The PDK used here is ASAP7 with modified .lib files: the timing, capacitance and power values were changed, while the .lef, .gds and wire RC files are unchanged. All results below are for the modified .lib, and differ from what the original PDK gives.

`src/rtl/seg7_scan_driver.sv`:
```
// seg7_scan_driver
//   Time-multiplexed N-digit 7-segment display driver. One digit is driven
//   per scan slot: a one-hot digit select plus that digit's decoded segments.
//   New digit values are staged on load and only copied to the display at a
//   frame boundary, so a single frame never mixes old and new digits.
//   Also provides leading-zero blanking, per-digit blink, optional hex glyphs
//   and selectable output polarity.
//
// Ports
//   clk            system clock, rising edge
//   rst_n          synchronous reset, active low
//   load           1-cycle strobe, captures digits_in into staging
//   digits_in      packed digits, [3:0] = digit 0 (least significant)
//   blank_lz_en    enable leading-zero blanking
//   blink_en       enable blinking of digits selected by blink_mask
//   blink_mask     bit i = 1: digit i blinks
//   seg_out        segments {a,b,c,d,e,f,g}, a = MSB
//   dig_sel        one-hot digit enable
//   frame_tick     high during the last clock of each frame
//   update_pending staging holds a value not yet shown

module seg7_scan_driver #(
  parameter int NUM_DIGITS   = 3,
  parameter int SCAN_DIV     = 1000,
  parameter int BLINK_FRAMES = 50,
  parameter int HEX_EN       = 0,
  parameter int ACTIVE_LOW   = 0
) (
  input  logic                      clk,
  input  logic                      rst_n,
  input  logic                      load,
  input  logic [4*NUM_DIGITS-1:0]   digits_in,
  input  logic                      blank_lz_en,
  input  logic                      blink_en,
  input  logic [NUM_DIGITS-1:0]     blink_mask,
  output logic [6:0]                seg_out,
  output logic [NUM_DIGITS-1:0]     dig_sel,
  output logic                      frame_tick,
  output logic                      update_pending
);

  localparam int PW = (SCAN_DIV > 1) ? $clog2(SCAN_DIV) : 1;
  localparam int IW = (NUM_DIGITS > 1) ? $clog2(NUM_DIGITS) : 1;
  localparam int BW = (BLINK_FRAMES > 1) ? $clog2(BLINK_FRAMES) : 1;

  localparam logic [PW-1:0] PRE_LAST   = PW'(SCAN_DIV - 1);
  localparam logic [IW-1:0] IDX_LAST   = IW'(NUM_DIGITS - 1);
  localparam logic [BW-1:0] BLINK_LAST = BW'(BLINK_FRAMES - 1);
  localparam logic          INV        = (ACTIVE_LOW != 0);

  localparam logic [6:0] GLYPH_ZERO = 7'b111_1110;

  logic [PW-1:0]           prescaler, prescaler_n;
  logic [IW-1:0]           index, index_n;
  logic [4*NUM_DIGITS-1:0] display, display_n;
  logic [4*NUM_DIGITS-1:0] staging, staging_n;
  logic                    pending, pending_n;
  logic [BW-1:0]           blink_cnt, blink_cnt_n;
  logic                    blink_phase, blink_phase_n;
  logic                    boundary;

  logic [3:0]              digit_n;
  logic                    lz_blank, blink_blank;
  logic                    all_zero;
  logic [6:0]              seg_n;
  logic [NUM_DIGITS-1:0]   sel_n;
  logic                    tick_n;

  function automatic logic [6:0] decode(input logic [3:0] code);
    logic [6:0] g;
    g = 7'b000_0001;
    case (code)
      4'd0: g = 7'b111_1110;
      4'd1: g = 7'b011_0000;
      4'd2: g = 7'b110_1101;
      4'd3: g = 7'b111_1001;
      4'd4: g = 7'b011_0011;
      4'd5: g = 7'b101_1011;
      4'd6: g = 7'b101_1111;
      4'd7: g = 7'b111_0000;
      4'd8: g = 7'b111_1111;
      4'd9: g = 7'b111_0011;
      default: begin
        if (HEX_EN != 0) begin
          case (code)
            4'd10:   g = 7'b111_0111;
            4'd11:   g = 7'b001_1111;
            4'd12:   g = 7'b100_1110;
            4'd13:   g = 7'b011_1101;
            4'd14:   g = 7'b100_1111;
            default: g = 7'b100_0111;
          endcase
        end else begin
          g = 7'b000_0001;
        end
      end
    endcase
    return g;
  endfunction

  // Next-state logic; the output registers are loaded from the next-state
  // values so they change on the same edge as index/display.
  always_comb begin
    boundary      = (prescaler == PRE_LAST) && (index == IDX_LAST);
    prescaler_n   = (prescaler == PRE_LAST) ? '0 : prescaler + PW'(1);
    index_n       = index;
    if (prescaler == PRE_LAST)
      index_n = (index == IDX_LAST) ? '0 : index + IW'(1);

    display_n     = (boundary && pending) ? staging : display;
    staging_n     = load ? digits_in : staging;
    // A load on the boundary edge stays pending for the following frame.
    pending_n     = boundary ? load : (pending | load);

    blink_cnt_n   = blink_cnt;
    blink_phase_n = blink_phase;
    if (!blink_en) begin
      blink_cnt_n   = '0;
      blink_phase_n = 1'b0;
    end else if (boundary) begin
      if (blink_cnt == BLINK_LAST) begin
        blink_cnt_n   = '0;
        blink_phase_n = ~blink_phase;
      end else begin
        blink_cnt_n   = blink_cnt + BW'(1);
      end
    end

    // Walk from the top digit down so all_zero means "this digit and every
    // higher digit are zero" when we reach the selected index.
    digit_n  = '0;
    lz_blank = 1'b0;
    all_zero = 1'b1;
    for (int i = NUM_DIGITS - 1; i >= 0; i--) begin
      all_zero = all_zero && (display_n[4*i +: 4] == 4'd0);
      if (index_n == IW'(i)) begin
        digit_n = display_n[4*i +: 4];
        if (blank_lz_en && (i != 0) && all_zero)
          lz_blank = 1'b1;
      end
    end

    blink_blank = 1'b0;
    sel_n       = '0;
    for (int i = 0; i < NUM_DIGITS; i++) begin
      sel_n[i] = (index_n == IW'(i));
      if (sel_n[i] && blink_en && blink_mask[i] && blink_phase_n)
        blink_blank = 1'b1;
    end

    seg_n  = (lz_blank || blink_blank) ? 7'b000_0000 : decode(digit_n);
    tick_n = (prescaler_n == PRE_LAST) && (index_n == IDX_LAST);
  end

  always_ff @(posedge clk) begin
    if (!rst_n) begin
      prescaler      <= '0;
      index          <= '0;
      display        <= '0;
      staging        <= '0;
      pending        <= 1'b0;
      blink_cnt      <= '0;
      blink_phase    <= 1'b0;
      seg_out        <= INV ? ~GLYPH_ZERO : GLYPH_ZERO;
      dig_sel        <= INV ? ~NUM_DIGITS'(1) : NUM_DIGITS'(1);
      frame_tick     <= 1'b0;
      update_pending <= 1'b0;
    end else begin
      prescaler      <= prescaler_n;
      index          <= index_n;
      display        <= display_n;
      staging        <= staging_n;
      pending        <= pending_n;
      blink_cnt      <= blink_cnt_n;
      blink_phase    <= blink_phase_n;
      seg_out        <= INV ? ~seg_n : seg_n;
      dig_sel        <= INV ? ~sel_n : sel_n;
      frame_tick     <= tick_n;
      update_pending <= pending_n;
    end
  end

endmodule

```
`config.mk`:
```
export PLATFORM = asap7
export DESIGN_NAME = seg7_scan_driver
export DESIGN_NICKNAME = d
export VERILOG_FILES = /design/src/rtl/seg7_scan_driver.sv
export SDC_FILE = /design/constraint.sdc
export NUM_CORES = 1
export LEC_CHECK = 0
export ABC_CLOCK_PERIOD_IN_PS = 410
export BUFFER_PORTS_ARGS = -buffer_cell BUFx2_ASAP7_75t_R
export CAP_MARGIN = 10
export CORE_MARGIN = 2.5
export CORE_UTILIZATION = 51
export CORNER = TC
export CTS_BUF_LIST = BUFx4_ASAP7_75t_R BUFx8_ASAP7_75t_R
export DETAILED_ROUTE_END_ITERATION = 8
export PLACE_DENSITY = 0.75
export SYNTH_ARGS = -nofsm -noshare
export SYNTH_HDL_FRONTEND = slang
export SYNTH_SLANG_ARGS = --single-unit
export TC_NLDM_LIB_FILES = /design/modified/asap7sc7p5t_AO_RVT_TT_nldm_211120.lib /design/modified/asap7sc7p5t_INVBUF_RVT_TT_nldm_220122.lib /design/modified/asap7sc7p5t_OA_RVT_TT_nldm_211120.lib /design/modified/asap7sc7p5t_SIMPLE_RVT_TT_nldm_211120.lib /design/modified/asap7sc7p5t_SEQ_RVT_TT_nldm_220123.lib
```
`constraint.sdc`:
```
# times in ps, capacitances in fF
create_clock -name clk -period 410 [get_ports clk]
set_input_delay 102.5 -clock clk [delete_from_list [all_inputs] [get_ports clk]]
set_output_delay 102.5 -clock clk [all_outputs]
set_load 5 [all_outputs]
```
`asap7_excerpts/config.mk`:
```
# Some lines of asap7/config.mk
# A value set with ?= is a default, which the design's own settings replace.
export DONT_USE_CELLS          = *x1p*_ASAP7* *xp*_ASAP7*
export DONT_USE_CELLS          += SDF* ICG*
export PLACE_DENSITY ?= 0.60
export MIN_ROUTING_LAYER       ?= M2
export MIN_CLK_ROUTING_LAYER   ?= M4
export MAX_ROUTING_LAYER       ?= M7
```
`asap7_excerpts/tech.lef`:
```
# Some lines of asap7/lef/asap7_tech_1x_201209.lef
LAYER M1
  TYPE ROUTING ;
  DIRECTION VERTICAL ;
  PITCH 0.036 ;
  WIDTH 0.018 ;
END M1
LAYER M2
  TYPE ROUTING ;
  DIRECTION HORIZONTAL ;
  WIDTH 0.018 ;
  PITCH 0.045 0.036 ;
END M2
LAYER M3
  TYPE ROUTING ;
  DIRECTION VERTICAL ;
  PITCH 0.036 ;
  WIDTH 0.018 ;
END M3
LAYER M4
  TYPE ROUTING ;
  DIRECTION HORIZONTAL ;
  PITCH 0.048 ;
  WIDTH 0.024 ;
END M4
LAYER M5
  TYPE ROUTING ;
  DIRECTION VERTICAL ;
  PITCH 0.048 ;
  WIDTH 0.024 ;
END M5
LAYER M6
  TYPE ROUTING ;
  DIRECTION HORIZONTAL ;
  PITCH 0.064 ;
  WIDTH 0.032 ;
END M6
LAYER M7
  TYPE ROUTING ;
  DIRECTION VERTICAL ;
  PITCH 0.064 ;
  WIDTH 0.032 ;
  TYPE ROUTING ;
  DIRECTION VERTICAL ;
END M7
# Some lines of asap7/lef/asap7sc7p5t_28_R_1x_220121a.lef
SITE asap7sc7p5t
  CLASS CORE ;
  SIZE 0.054 BY 0.270 ;
END asap7sc7p5t
```
`asap7_excerpts/setRC.tcl`:
```
# Some lines of asap7/setRC.tcl
# Resistance in kohm and capacitance in fF, per um of wire. Final timing uses extracted values instead.
set_layer_rc -layer M2 -resistance 4.62311E-02 -capacitance 1.84542E-01
set_layer_rc -layer M3 -resistance 3.63251E-02 -capacitance 1.53955E-01
set_layer_rc -layer M4 -resistance 2.03083E-02 -capacitance 1.89434E-01
set_layer_rc -layer M5 -resistance 1.93005E-02 -capacitance 1.71593E-01
set_layer_rc -layer M6 -resistance 1.18619E-02 -capacitance 1.76146E-01
set_layer_rc -layer M7 -resistance 1.25311E-02 -capacitance 1.47030E-01
set_wire_rc -signal -resistance 3.23151E-02 -capacitance 1.73323E-01
set_wire_rc -clock -resistance 5.13971E-02 -capacitance 1.44549E-01
```
`asap7_excerpts/modified/cells.lib`:
```
/* modified .lib: these are not the original PDK's values */
/* An excerpt, not the whole library; the values are the modified ones that the flow read. It holds,
   for a selection of cell families, the type with the most total area after synthesis of the first
   run. Some cells of the worst setup path after layout of the first run are included. Delay tables
   are given for some arcs of that path, cut to the rows and columns near its slews and loads. Where
   several tables fit an arc's edges, the slowest sets its delay; tables that set no delay on this
   path are left out. The other tables are samples, cut to their first index points. Units and
   nominal conditions, the same in each file, are given once. Other cells, attributes and tables are
   omitted. */
/* /design/modified/asap7sc7p5t_AO_RVT_TT_nldm_211120.lib (modified) */
library (asap7sc7p5t_AO_RVT_TT_nldm_211120) {
  delay_model : table_lookup;
  capacitive_load_unit (1,ff);
  leakage_power_unit : "1pW";
  time_unit : "1ps";
  voltage_unit : "1V";
  nom_voltage : 0.7;
  lu_table_template (delay_template_7x7_x1) {
    variable_1 : input_net_transition;
    variable_2 : total_output_net_capacitance;
  }
  cell (AO21x1_ASAP7_75t_R) {
    area : 0.08748;
    leakage_power () {
      value : 52.1732;
    }
    pin (Y) {
      direction : output;
      function : "(A1 * A2) + (B)";
      max_capacitance : 46.08;
    }
    pin (A1) {
      direction : input;
      capacitance : 0.533784;
      rise_capacitance : 0.533784;
      fall_capacitance : 0.52558;
    }
    pin (A2) {
      direction : input;
      capacitance : 0.547219;
      rise_capacitance : 0.547219;
      fall_capacitance : 0.546826;
    }
    pin (B) {
      direction : input;
      capacitance : 0.547908;
      rise_capacitance : 0.54193;
      fall_capacitance : 0.547908;
    }
  }
  cell (AO21x2_ASAP7_75t_R) {
    area : 0.10206;
    pin (Y) {
      direction : output;
      function : "(A1 * A2) + (B)";
      max_capacitance : 92.16;
      timing () {
        related_pin : "A2";
        timing_sense : positive_unate;
        timing_type : combinational;
        cell_fall (delay_template_7x7_x1) {
          index_1 ("10, 20");
          index_2 ("1.44, 2.88");
          values ( \
            "26.4537, 30.1335", \
            "29.6828, 33.3494" \
          );
        }
      }
    }
    pin (A1) {
      direction : input;
      capacitance : 0.534085;
      rise_capacitance : 0.534085;
      fall_capacitance : 0.526815;
    }
    pin (A2) {
      direction : input;
      capacitance : 0.548928;
      rise_capacitance : 0.548928;
      fall_capacitance : 0.548542;
    }
    pin (B) {
      direction : input;
      capacitance : 0.549548;
      rise_capacitance : 0.542598;
      fall_capacitance : 0.549548;
    }
  }
}
/* /design/modified/asap7sc7p5t_INVBUF_RVT_TT_nldm_220122.lib (modified) */
library (asap7sc7p5t_INVBUF_RVT_TT_nldm_211120) {
  lu_table_template (delay_template_7x7_x1) {
    variable_1 : input_net_transition;
    variable_2 : total_output_net_capacitance;
  }
  cell (BUFx2_ASAP7_75t_R) {
    area : 0.0729;
    leakage_power () {
      value : 105.048;
    }
    pin (Y) {
      direction : output;
      function : "A";
      max_capacitance : 92.16;
      timing () {
        related_pin : "A";
        timing_sense : positive_unate;
        timing_type : combinational;
        cell_rise (delay_template_7x7_x1) {
          index_1 ("5, 10");
          index_2 ("1.44, 2.88");
          values ( \
            "15.5966, 18.6502", \
            "17.2338, 20.2232" \
          );
        }
      }
    }
    pin (A) {
      direction : input;
      capacitance : 0.577021;
      rise_capacitance : 0.577021;
      fall_capacitance : 0.576968;
    }
  }
  cell (INVx1_ASAP7_75t_R) {
    area : 0.04374;
    leakage_power () {
      value : 24.5562;
    }
    pin (Y) {
      direction : output;
      function : "!A";
      max_capacitance : 46.08;
      timing () {
        related_pin : "A";
        timing_sense : negative_unate;
        timing_type : combinational;
        cell_rise (delay_template_7x7_x1) {
          index_1 ("5, 10");
          index_2 ("0.72, 1.44");
          values ( \
            "6.56179, 9.34919", \
            "8.26439, 11.0351" \
          );
        }
      }
    }
    pin (A) {
      direction : input;
      capacitance : 0.669522;
      rise_capacitance : 0.669522;
      fall_capacitance : 0.669219;
    }
  }
}
/* /design/modified/asap7sc7p5t_OA_RVT_TT_nldm_211120.lib (modified) */
library (asap7sc7p5t_OA_RVT_TT_nldm_211120) {
  lu_table_template (delay_template_7x7_x1) {
    variable_1 : input_net_transition;
    variable_2 : total_output_net_capacitance;
  }
  power_lut_template (power_template_7x7_x1) {
    variable_1 : input_transition_time;
    variable_2 : total_output_net_capacitance;
  }
  cell (OA211x2_ASAP7_75t_R) {
    area : 0.11664;
    leakage_power () {
      value : 60.2095;
    }
    pin (Y) {
      direction : output;
      function : "(A1 * B * C) + (A2 * B * C)";
      max_capacitance : 92.16;
      timing () {
        related_pin : "C";
        timing_sense : positive_unate;
        timing_type : combinational;
        when : "(A1 * A2 * B)";
        cell_fall (delay_template_7x7_x1) {
          index_1 ("20, 40");
          index_2 ("1.44, 2.88");
          values ( \
            "49.6827, 54.4902", \
            "58.7333, 63.5337" \
          );
        }
      }
      internal_power () {
        related_pin : "C";
        when : "(!A1 * A2 * B)";
        rise_power (power_template_7x7_x1) {
          index_1 ("5, 10, 20");
          index_2 ("1.44, 2.88");
          values ( \
            "0.304693, 0.314701", \
            "0.301502, 0.311736", \
            "0.299229, 0.308678" \
          );
        }
      }
    }
    pin (A1) {
      direction : input;
      capacitance : 0.434402;
      rise_capacitance : 0.429979;
      fall_capacitance : 0.434402;
    }
    pin (A2) {
      direction : input;
      capacitance : 0.460048;
      rise_capacitance : 0.459819;
      fall_capacitance : 0.460048;
    }
    pin (B) {
      direction : input;
      capacitance : 0.350493;
      rise_capacitance : 0.350493;
      fall_capacitance : 0.344919;
    }
    pin (C) {
      direction : input;
      capacitance : 0.359964;
      rise_capacitance : 0.359964;
      fall_capacitance : 0.352312;
    }
  }
}
/* /design/modified/asap7sc7p5t_SIMPLE_RVT_TT_nldm_211120.lib (modified) */
library (asap7sc7p5t_SIMPLE_RVT_TT_nldm_211120) {
  lu_table_template (delay_template_7x7_x1) {
    variable_1 : input_net_transition;
    variable_2 : total_output_net_capacitance;
  }
  power_lut_template (power_template_7x7_x1) {
    variable_1 : input_transition_time;
    variable_2 : total_output_net_capacitance;
  }
  cell (AND2x2_ASAP7_75t_R) {
    area : 0.08748;
    pin (Y) {
      direction : output;
      function : "(A * B)";
      max_capacitance : 92.16;
      timing () {
        related_pin : "B";
        timing_sense : positive_unate;
        timing_type : combinational;
        cell_fall (delay_template_7x7_x1) {
          index_1 ("10, 20, 40");
          index_2 ("1.44, 2.88, 5.76");
          values ( \
            "28.3561, 32.619, 39.8732", \
            "33.3903, 37.6255, 44.8997", \
            "42.2407, 46.6229, 53.8746" \
          );
        }
      }
    }
    pin (A) {
      direction : input;
      capacitance : 0.420494;
      rise_capacitance : 0.420494;
      fall_capacitance : 0.40899;
    }
    pin (B) {
      direction : input;
      capacitance : 0.4579;
      rise_capacitance : 0.457642;
      fall_capacitance : 0.4579;
    }
  }
  cell (AND4x1_ASAP7_75t_R) {
    area : 0.10206;
    leakage_power () {
      value : 59.8831;
    }
    pin (Y) {
      direction : output;
      function : "(A * B * C * D)";
      max_capacitance : 46.08;
    }
    pin (A) {
      direction : input;
      capacitance : 0.517319;
      rise_capacitance : 0.516313;
      fall_capacitance : 0.517319;
    }
    pin (B) {
      direction : input;
      capacitance : 0.480693;
      rise_capacitance : 0.480693;
      fall_capacitance : 0.470817;
    }
    pin (C) {
      direction : input;
      capacitance : 0.477894;
      rise_capacitance : 0.477894;
      fall_capacitance : 0.466398;
    }
    pin (D) {
      direction : input;
      capacitance : 0.493968;
      rise_capacitance : 0.493968;
      fall_capacitance : 0.482678;
    }
  }
  cell (NAND2x1_ASAP7_75t_R) {
    area : 0.08748;
    leakage_power () {
      value : 45.6178;
    }
    pin (Y) {
      direction : output;
      function : "(!A) + (!B)";
      max_capacitance : 46.08;
      timing () {
        related_pin : "A";
        timing_sense : negative_unate;
        timing_type : combinational;
        cell_rise (delay_template_7x7_x1) {
          index_1 ("5, 10, 20");
          index_2 ("0.72, 1.44, 2.88");
          values ( \
            "15.7732, 20.2788, 29.0667", \
            "18.3806, 23.0341, 31.7926", \
            "23.9411, 28.5068, 37.3739" \
          );
        }
      }
      internal_power () {
        related_pin : "B";
        rise_power (power_template_7x7_x1) {
          index_1 ("5, 10, 20");
          index_2 ("0.72, 1.44, 2.88");
          values ( \
            "0.226857, 0.235881, 0.24319", \
            "0.217932, 0.225003, 0.233181", \
            "0.209104, 0.214483, 0.222632" \
          );
        }
      }
    }
    pin (A) {
      direction : input;
      capacitance : 1.0991;
      rise_capacitance : 1.0991;
      fall_capacitance : 1.05891;
    }
    pin (B) {
      direction : input;
      capacitance : 1.09927;
      rise_capacitance : 1.09762;
      fall_capacitance : 1.09927;
    }
  }
  cell (NOR3x1_ASAP7_75t_R) {
    area : 0.16038;
    leakage_power () {
      value : 37.4744;
    }
    pin (Y) {
      direction : output;
      function : "(!A * !B * !C)";
      max_capacitance : 46.08;
      timing () {
        related_pin : "A";
        timing_sense : negative_unate;
        timing_type : combinational;
        cell_rise (delay_template_7x7_x1) {
          index_1 ("5, 10");
          index_2 ("0.72, 1.44, 2.88");
          values ( \
            "9.43825, 12.5156, 18.4933", \
            "10.8254, 13.9881, 19.9214" \
          );
        }
      }
    }
    pin (A) {
      direction : input;
      capacitance : 1.11846;
      rise_capacitance : 1.11846;
      fall_capacitance : 1.11585;
    }
    pin (B) {
      direction : input;
      capacitance : 1.08648;
      rise_capacitance : 1.04292;
      fall_capacitance : 1.08648;
    }
    pin (C) {
      direction : input;
      capacitance : 1.04992;
      rise_capacitance : 1.00177;
      fall_capacitance : 1.04992;
    }
  }
  cell (OR3x1_ASAP7_75t_R) {
    area : 0.08748;
    leakage_power () {
      value : 51.369;
    }
    pin (Y) {
      direction : output;
      function : "(A) + (B) + (C)";
      max_capacitance : 46.08;
      timing () {
        related_pin : "C";
        timing_sense : positive_unate;
        timing_type : combinational;
        cell_fall (delay_template_7x7_x1) {
          index_1 ("20, 40");
          index_2 ("2.88, 5.76");
          values ( \
            "41.4935, 51.9954", \
            "45.3331, 55.8054" \
          );
        }
      }
    }
    pin (A) {
      direction : input;
      capacitance : 0.467292;
      rise_capacitance : 0.467292;
      fall_capacitance : 0.465635;
    }
    pin (B) {
      direction : input;
      capacitance : 0.436919;
      rise_capacitance : 0.427977;
      fall_capacitance : 0.436919;
    }
    pin (C) {
      direction : input;
      capacitance : 0.437145;
      rise_capacitance : 0.427369;
      fall_capacitance : 0.437145;
    }
  }
  cell (XNOR2x2_ASAP7_75t_R) {
    area : 0.16038;
    leakage_power () {
      value : 92.2494;
    }
    pin (Y) {
      direction : output;
      function : "(A * B) + (!A * !B)";
      max_capacitance : 92.16;
      timing () {
        related_pin : "A";
        timing_sense : positive_unate;
        timing_type : combinational;
        when : "B";
        cell_rise (delay_template_7x7_x1) {
          index_1 ("5, 10");
          index_2 ("1.44, 2.88");
          values ( \
            "23.9082, 27.943", \
            "25.1688, 29.2031" \
          );
        }
      }
    }
    pin (A) {
      direction : input;
      capacitance : 1.00183;
      rise_capacitance : 0.997445;
      fall_capacitance : 1.00183;
    }
    pin (B) {
      direction : input;
      capacitance : 0.968558;
      rise_capacitance : 0.968558;
      fall_capacitance : 0.860843;
    }
  }
}
/* /design/modified/asap7sc7p5t_SEQ_RVT_TT_nldm_220123.lib (modified) */
library (asap7sc7p5t_SEQ_RVT_TT_nldm_220123) {
  lu_table_template (delay_template_7x7) {
    variable_1 : input_net_transition;
    variable_2 : total_output_net_capacitance;
  }
  power_lut_template (passive_power_template_7x1) {
    variable_1 : input_transition_time;
  }
  cell (DFFHQNx1_ASAP7_75t_R) {
    area : 0.2916;
    leakage_power () {
      value : 98.7869;
    }
    pin (QN) {
      direction : output;
      function : "IQN";
      max_capacitance : 46.08;
      timing () {
        related_pin : "CLK";
        timing_sense : non_unate;
        timing_type : rising_edge;
        cell_fall (delay_template_7x7) {
          index_1 ("20, 40");
          index_2 ("1.44, 2.88, 5.76");
          values ( \
            "52.8574, 60.7566, 72.5649", \
            "58.2055, 66.103, 77.9133" \
          );
        }
      }
    }
    pin (CLK) {
      direction : input;
      capacitance : 0.394031;
      rise_capacitance : 0.393808;
      fall_capacitance : 0.394031;
      internal_power () {
        when : "(!D * !QN)";
        fall_power (passive_power_template_7x1) {
          index_1 ("5, 10");
          values ( \
            "0.579575, 0.576109" \
          );
        }
      }
    }
    pin (D) {
      direction : input;
      capacitance : 0.463822;
      rise_capacitance : 0.463822;
      fall_capacitance : 0.461236;
    }
    ff (IQN,IQNN) {
      clocked_on : "CLK";
      next_state : "!D";
    }
  }
}
```
The following results are with the modified .lib, not the original.
Cells and area after synthesis of the first run, for the excerpt's cell types
- instances and area (cell type ; count ; total area (um2)):
    DFFHQNx1 ; 55 ; 16.038
    OA211x2 ; 28 ; 3.266
    NAND2x1 ; 30 ; 2.624
    BUFx2 ; 30 ; 2.187
    AND4x1 ; 18 ; 1.837
    INVx1 ; 36 ; 1.575
    AO21x1 ; 16 ; 1.400
    OR3x1 ; 16 ; 1.400
    AND2x2 ; 9 ; 0.787
    NOR3x1 ; 4 ; 0.642
    XNOR2x2 ; 4 ; 0.642
    AO21x2 ; 1 ; 0.102
    other types (22) ; 85 ; 10.775
    total ; 332 ; 43.273

Worst setup path after layout of the first run, arc by arc
Loads are pin plus wire capacitance. Wire resistance can move a delay away from a plain table lookup.
- kind: register to register
- launch clock arrival: 52.3 ps
- arcs (cell type ; arc ; edge in and out ; input wire delay (ps) ; slew at the input (ps) ; fanout ; load capacitance (fF) ; arc delay (ps)):
    DFFHQNx1 ; CLK -> QN ; rise -> fall ; 0.0 ; 25.9 ; 3 ; 2.19 ; 58.5
    OR3x2 ; C -> Y ; fall -> fall ; 0.1 ; 29.3 ; 7 ; 6.91 ; 53.9
    OR3x2 ; A -> Y ; fall -> fall ; 0.3 ; 34.9 ; 7 ; 4.89 ; 50.2
    OR4x1 ; C -> Y ; fall -> fall ; 0.9 ; 29.4 ; 2 ; 1.51 ; 46.1
    OA211x2 ; C -> Y ; fall -> fall ; 0.2 ; 20.8 ; 2 ; 1.88 ; 51.4
    OR3x1 ; C -> Y ; fall -> fall ; 0.3 ; 20.3 ; 4 ; 3.48 ; 43.5
    AND2x2 ; B -> Y ; fall -> fall ; 0.5 ; 32.5 ; 2 ; 1.28 ; 38.4
    AO221x1 ; B1 -> Y ; fall -> fall ; 0.1 ; 13.4 ; 1 ; 0.64 ; 30.3
    AO21x2 ; A2 -> Y ; fall -> fall ; 0.1 ; 12.1 ; 1 ; 0.53 ; 24.8
- arrival time: 451.9 ps
- required time: 459.1 ps
- slack: 7.1 ps

The following results are with the modified .lib, not the original.
==> results of run 1 <==
cell families after synthesis:
kind of cell              after synthesis  synth area share [%]
AOI/OAI and AO/OA                      79                 23.55
xor gates and xnor gates                8                 2.965
buffers and inverters                  70                 9.636
DFF                                    55                 37.06
and+or+nand+nor                       120                 26.79
power by group:
| group | switching (mW) | internal [mW] | total, mW |
|---|---|---|---|
| clock | 0.0446 | 0.0409 | 0.0856 |
| combinational | 0.0106 | 0.0166 | 0.0272 |
| sequential | 0.00341 | 0.163 | 0.167 |
| total | 0.0587 | 0.221 | 0.280 |
through the flow:
| step | hold slack (ps) | total power, mW | std cells | utilization (%) |
|---|---|---|---|---|
| finish | 61.45 | 0.2795 | 430 | 59.28 |
| global route | 66.00 | 0.2865 | 430 | 59.28 |
| CTS | 62.18 | 0.2808 | 429 | 58.90 |
| detailed placement | 62.61 | 0.2007 | 421 | 58.04 |
| global placement | 61.72 | 0.2005 | 421 | 58.04 |
| floorplan | 58.32 | 0.1957 | 332 | - |
layer usage:
metal	global-route usage [%]	vias to the layer above	part of all wire (%)
M1	-	1220	-
M2	10.57	1619	40
M3	9.310	169	49
M4	1.849	18	9.6
M5	1.033	0	2.1
M6	0	0	0
M7	0	-	0
layout by cell type, fill, tap and decap left out, drive strengths merged, types with 5 or more instances in the layout:
cell / netlist / final
OR2: 5 / 5
NAND2: 30 / 30
OR4: 9 / 9
DFFHQN: 55 / 55
AOI211: 5 / 5
OA21: 5 / 5
NOR3: 5 / 5
AND4: 18 / 18
AND3: 17 / 17
AND2: 9 / 9
BUF: 34 / 62
INV: 36 / 39
AO21: 17 / 17
NOR2: 6 / 6
OR3: 18 / 19
OA211: 28 / 28
state kept, by name (all words and copies together), names as in the netlist:
| signal | count |
|---|---|
| index | 2 |
| display | 12 |
| blink_cnt | 6 |
| pending | 1 |
| blink_phase | 1 |
| dig_sel | 3 |
| prescaler | 10 |
| staging | 12 |
| seg_out | 7 |
| frame_tick | 1 |
area by class of cell:
type | count | area [um2]
fill | 455 | 33.11
multi-input combinational | 208 | 23.37
sequential | 55 | 16.04
timing repair buffer | 57 | 4.593
tap | 66 | 1.925
inverter | 36 | 1.575
clock buffer | 5 | 0.5103
clock inverter | 3 | 0.1895
worst max-delay path: stages (launching register included):
cell	delay (ps)
DFFHQNx1_ASAP7_75t_R	59
OR3x2_ASAP7_75t_R	54
OR3x2_ASAP7_75t_R	50
OR4x1_ASAP7_75t_R	46
OA211x2_ASAP7_75t_R	51
OR3x1_ASAP7_75t_R	44
AND2x2_ASAP7_75t_R	38
AO221x1_ASAP7_75t_R	30
AO21x2_ASAP7_75t_R	25
repair_timing:
action	4_1_cts	5_1_grt
setup endpoints to repair	0	7
resized for setup	0	4
setup buffers	0	0
hold buffers	0	0
final timing paths:
| path | depth (start not counted) | end | from | slack, ps |
|---|---|---|---|---|
| worst max-delay path | 8 | seg_out[6] | prescaler[2] | 7 |
| worst min-delay path | 1 | display[3] | staging[3] | 61 |
| worst max register to register | 8 | seg_out[6] | prescaler[2] | 7 |
| worst min register to register | 1 | display[3] | staging[3] | 61 |
==> run metrics, run 1 <==
run status finished clean; cell accounting for the most synthesized area DFFHQNx1_ASAP7_75t_R; number of buffers inserted by port buffering 31; clock latency at the later pin of the worst-skew pair 54 ps; via count of the first global-routing pass 2617; Post-Route WL approximately 800 um; DRC errors left 0; fraction of layout instances using a drive strength above 1 37.91%; Core ar. 81.31 um2; sort of element at the end of the critical path register; Num CTS Buffers 5; worst setup margin 7.130 ps; number of instances in the synthesized netlist 332; Post-Synthesis Cell Area approximately 43 um2; number of placed I/O pins 32; post-layout min period 402.9 ps; Peak Freq 2482 MHz; final hold viol count 0; clock transition at the register clock pins on the worst setup and hold paths after CTS 26 ps; Chip Width around 14 um; most repeated cell in the gate-level netlist after synthesis DFFHQNx1_ASAP7_75t_R; total grt overflow 0; worst min-delay path class reg2reg; routed length on M4 77 um; total count of max-transition violations in the final report 0; worst slack at placement 3.777 ps; Critical Setup Path Class reg2reg; Non-Filler Cell Area, Final 48.20 um2; count of standard-cell rows 33; number of H-tree levels 2; worst-margin pin slew 191.3 ps; total setup violations reported at the end of the flow 0; cell area after placement 47.20 um2; Pwr Density roughly 5800 nW/um2; Synth Net Count 352; share of the synthesized area in the top cell type 37.06%; remaining max-slew budget at the tightest pin 40.22%; unrepaired setup endpoints after global routing no; final setup TNS 0 ps; M2 wire length ~320 um; crit path max fanout 7; Req. time, crit path 459 ps; layout-stage area growth over the synthesis result 11.39%; Pleak roughly 24 nW; full die area 202.0 um2; count of yosys warnings during synthesis 1; maximum number of pins on one net before global-route repair 42; Seq/Total Area, Yosys 37.06%; top cells by area in the synthesized netlist DFFHQNx1_ASAP7_75t_R, OA211x2_ASAP7_75t_R, NAND2x1_ASAP7_75t_R; routed length on M3 390 um; Syn Area/Cell 0.1303 um2; max-capacitance violation count 0; ys async rst share 0%; maximum vdd drop 2.315 mV; sinks on the clock net 55; number of diodes added for antenna fixing 0; count of TritonRoute iterations in the first routing pass 2; setup clock skew after layout 3.864 ps; largest buffer count on any clock path 2; first-pass GRT wire length 1.255 mm; routed vias 3026; nature of the critical path startpoint register; Period Utilization, post-route 98.26%; TritonCTS clock tree built; detailed-route wire length per cell 1.867 um; most instantiated cells after synthesis DFFHQNx1_ASAP7_75t_R, INVx1_ASAP7_75t_R, BUFx2_ASAP7_75t_R, NAND2x1_ASAP7_75t_R, OA211x2_ASAP7_75t_R; post-detailed-placement half-perimeter wirelength 609.5 um; cell at the root of the clock tree BUFx4_ASAP7_75t_R; vertical die dimension 14.21 um; violation count after the first detailed-route iteration 79; RePlAce Congestion 0.5311; #FFs+latches synth 55; dominant register cell in the synthesized netlist DFFHQNx1_ASAP7_75t_R; Vias per Instance 7.037; remaining antenna violation count 0; count of different cell masters after synthesis 34; Critical Path AT around 450 ps; starting utilization of the core area 53.22%; final-stage net count 383; global-route total usage across every layer 4.704%
(Power assumes the default switching activity.)
==> run 2: changes to the inputs <==
--- a/config.mk
+++ b/config.mk
@@ -15,2 +15,3 @@
 export DETAILED_ROUTE_END_ITERATION = 8
+export MAX_ROUTING_LAYER = M5
 export PLACE_DENSITY = 0.75
--- a/constraint.sdc
+++ b/constraint.sdc
@@ -4,2 +4,2 @@
 set_output_delay 102.5 -clock clk [all_outputs]
-set_load 5 [all_outputs]
+set_load 10 [all_outputs]
The following results are with the modified .lib, not the original.
==> run 2 against run 1 <==
  * Non-clock buffer count is 1 higher
  * Worst hold slack worse by 0.95 ps
  * Sequential share of layout area is 0.10 points lower
  * Final area is 0.30% higher
  * Core utilization is 0.18 points higher
  * Critical path depth is 1 higher
  * Final cell count is 0.23% higher
  * Sequential power hardly changed
  * Critical path type unchanged
  * Largest power group unchanged
==> run metrics, run 2 (synthesis results as in run 1) <==
run status finished clean; violation count after the first detailed-route iteration 94; nature of the critical path startpoint register; unrepaired setup endpoints after global routing no; Non-Filler Cell Area, Final 48.35 um2; number of buffers inserted by port buffering 31; cell area after placement 47.04 um2; Post-Route WL 798 um; worst slack at placement 3.415 ps; routed length on M3 370 um; most common library cell in the layout ignoring fill and taps DFFHQNx1_ASAP7_75t_R; Pwr Density 5928 nW/um2; Pleak 23.84 nW; post-detailed-placement half-perimeter wirelength 594.6 um; Vias per Instance 6.926; commonest non-fill, non-tap cells in the layout DFFHQNx1_ASAP7_75t_R, INVx1_ASAP7_75t_R, BUFx2_ASAP7_75t_R, NAND2x1_ASAP7_75t_R, OA211x2_ASAP7_75t_R; Critical Setup Path Class reg2reg; setup clock skew after layout 3.964 ps; maximum number of pins on one net before global-route repair 42; worst setup margin 10.57 ps; layout-stage area growth over the synthesis result 11.73%; final hold viol count 0; remaining antenna violation count 0; number of placed I/O pins 32; Total Power Consumption roughly 290 uW; post-layout min period 399.4 ps; number of diodes added for antenna fixing 0; detailed-route wire length per cell 1.852 um; worst min-delay path class reg2reg; maximum vdd drop approximately 2.3 mV; M2 wire length 312 um; Period Utilization, post-route 97.42%; vertical die dimension 14.21 um; total setup violations reported at the end of the flow 0; Num CTS Buffers 5; starting utilization of the core area 53.22%; full die area 202.0 um2; sinks on the clock net 55; Peak Freq 2504 MHz; final-stage net count 384; clock latency at the later pin of the worst-skew pair between 50 and 60 ps; fraction of layout instances using a drive strength above 1 38.08%; remaining max-slew budget at the tightest pin 39.97%; DRC errors left 0; Core ar. 81.31 um2; total count of max-transition violations in the final report 0; Req. time, crit path 461 ps; max-capacitance violation count 0; via count of the first global-routing pass 2691; Largest regs display x12, staging x12, prescaler x10; global-route total usage across every layer around 6.1%; hold bufs inserted after CTS 0; routed vias between 2000 and 3000; final setup TNS 0 ps; total grt overflow 0; Chip Width 14.21 um; count of TritonRoute iterations in the first routing pass 2; largest buffer count on any clock path 2; area used by multi-input combinational logic between 20 and 25 um2; clock transition at the register clock pins on the worst setup and hold paths after CTS roughly 28 ps; first-pass GRT wire length 1.260 mm; cell at the root of the clock tree BUFx4_ASAP7_75t_R; sequential standard cell area roughly 16 um2; routed length on M4 88 um; Critical Path AT around 450 ps; sort of element at the end of the critical path register; worst-margin pin slew 192.1 ps; number of H-tree levels 2; crit path max fanout 9; RePlAce Congestion 0.5898; TritonCTS clock tree built; count of standard-cell rows 33; Fill cells 431
[run 2: cell types whose count changed in the layout (fill, tap and decap cells not counted), sizes merged]
cell  change
BUF       +1
[run 2: metrics by stage]
step	utilization, %	hold slack [ps]	std cells
final	59.46	60.49	431
after global routing	59.46	63.90	431
after CTS	58.78	62.18	427
after detailed placement	57.84	62.66	419
after global placement	57.84	61.82	419
after floorplan	-	58.32	332
[run 2: timing repair]
action | in CTS | in global routing
gates resized for setup | 0 | 3
setup buffers | 0 | 3
endpoints found under the setup margin | 0 | 7
[run 2: final cells by class]
type | instances | share of cell area [%]
flip-flops and latches | 55 | 33.17
repair buffers | 58 | 9.680
clock buffers | 5 | 1.055
well taps | 66 | 3.981
multi-input cells | 208 | 48.31
clock inverters | 3 | 0.5127
inverters | 36 | 3.287
[run 2: worst paths after layout]
kind / from / end / slack, ps / cells after the start
worst min-delay path: staging[2] / display[2] / 60 / 1
worst max register to register: prescaler[8] / seg_out[6] / 11 / 9
worst min register to register: staging[2] / display[2] / 60 / 1
worst max-delay path: prescaler[8] / seg_out[6] / 11 / 9
[run 2: power breakdown]
part | total, mW | internal (mW) | switching (mW)
logic | 0.0295 | 0.0166 | 0.0129
registers | 0.167 | 0.163 | 0.00344
clock network | 0.0904 | 0.0422 | 0.0482
total | 0.287 | 0.222 | 0.0645
[run 2: critical path, stage by stage (launching register included)]
cell                  delay, ps
DFFHQNx1_ASAP7_75t_R         53
OR2x2_ASAP7_75t_R            32
OR3x2_ASAP7_75t_R            50
BUFx3_ASAP7_75t_R            28
OR4x1_ASAP7_75t_R            41
OA211x2_ASAP7_75t_R          50
OR3x1_ASAP7_75t_R            44
AND2x2_ASAP7_75t_R           39
AO221x1_ASAP7_75t_R          31
AO21x2_ASAP7_75t_R           25
[run 2: layer usage]
layer / up-vias / share of wire, % / GRT usage, %
M7: - / 0 / -
M6: 0 / 0 / -
M5: 0 / 3.4 / 1.337
M4: 23 / 11 / 2.028
M3: 160 / 46 / 8.738
M2: 1580 / 39 / 10.86
M1: 1222 / - / -
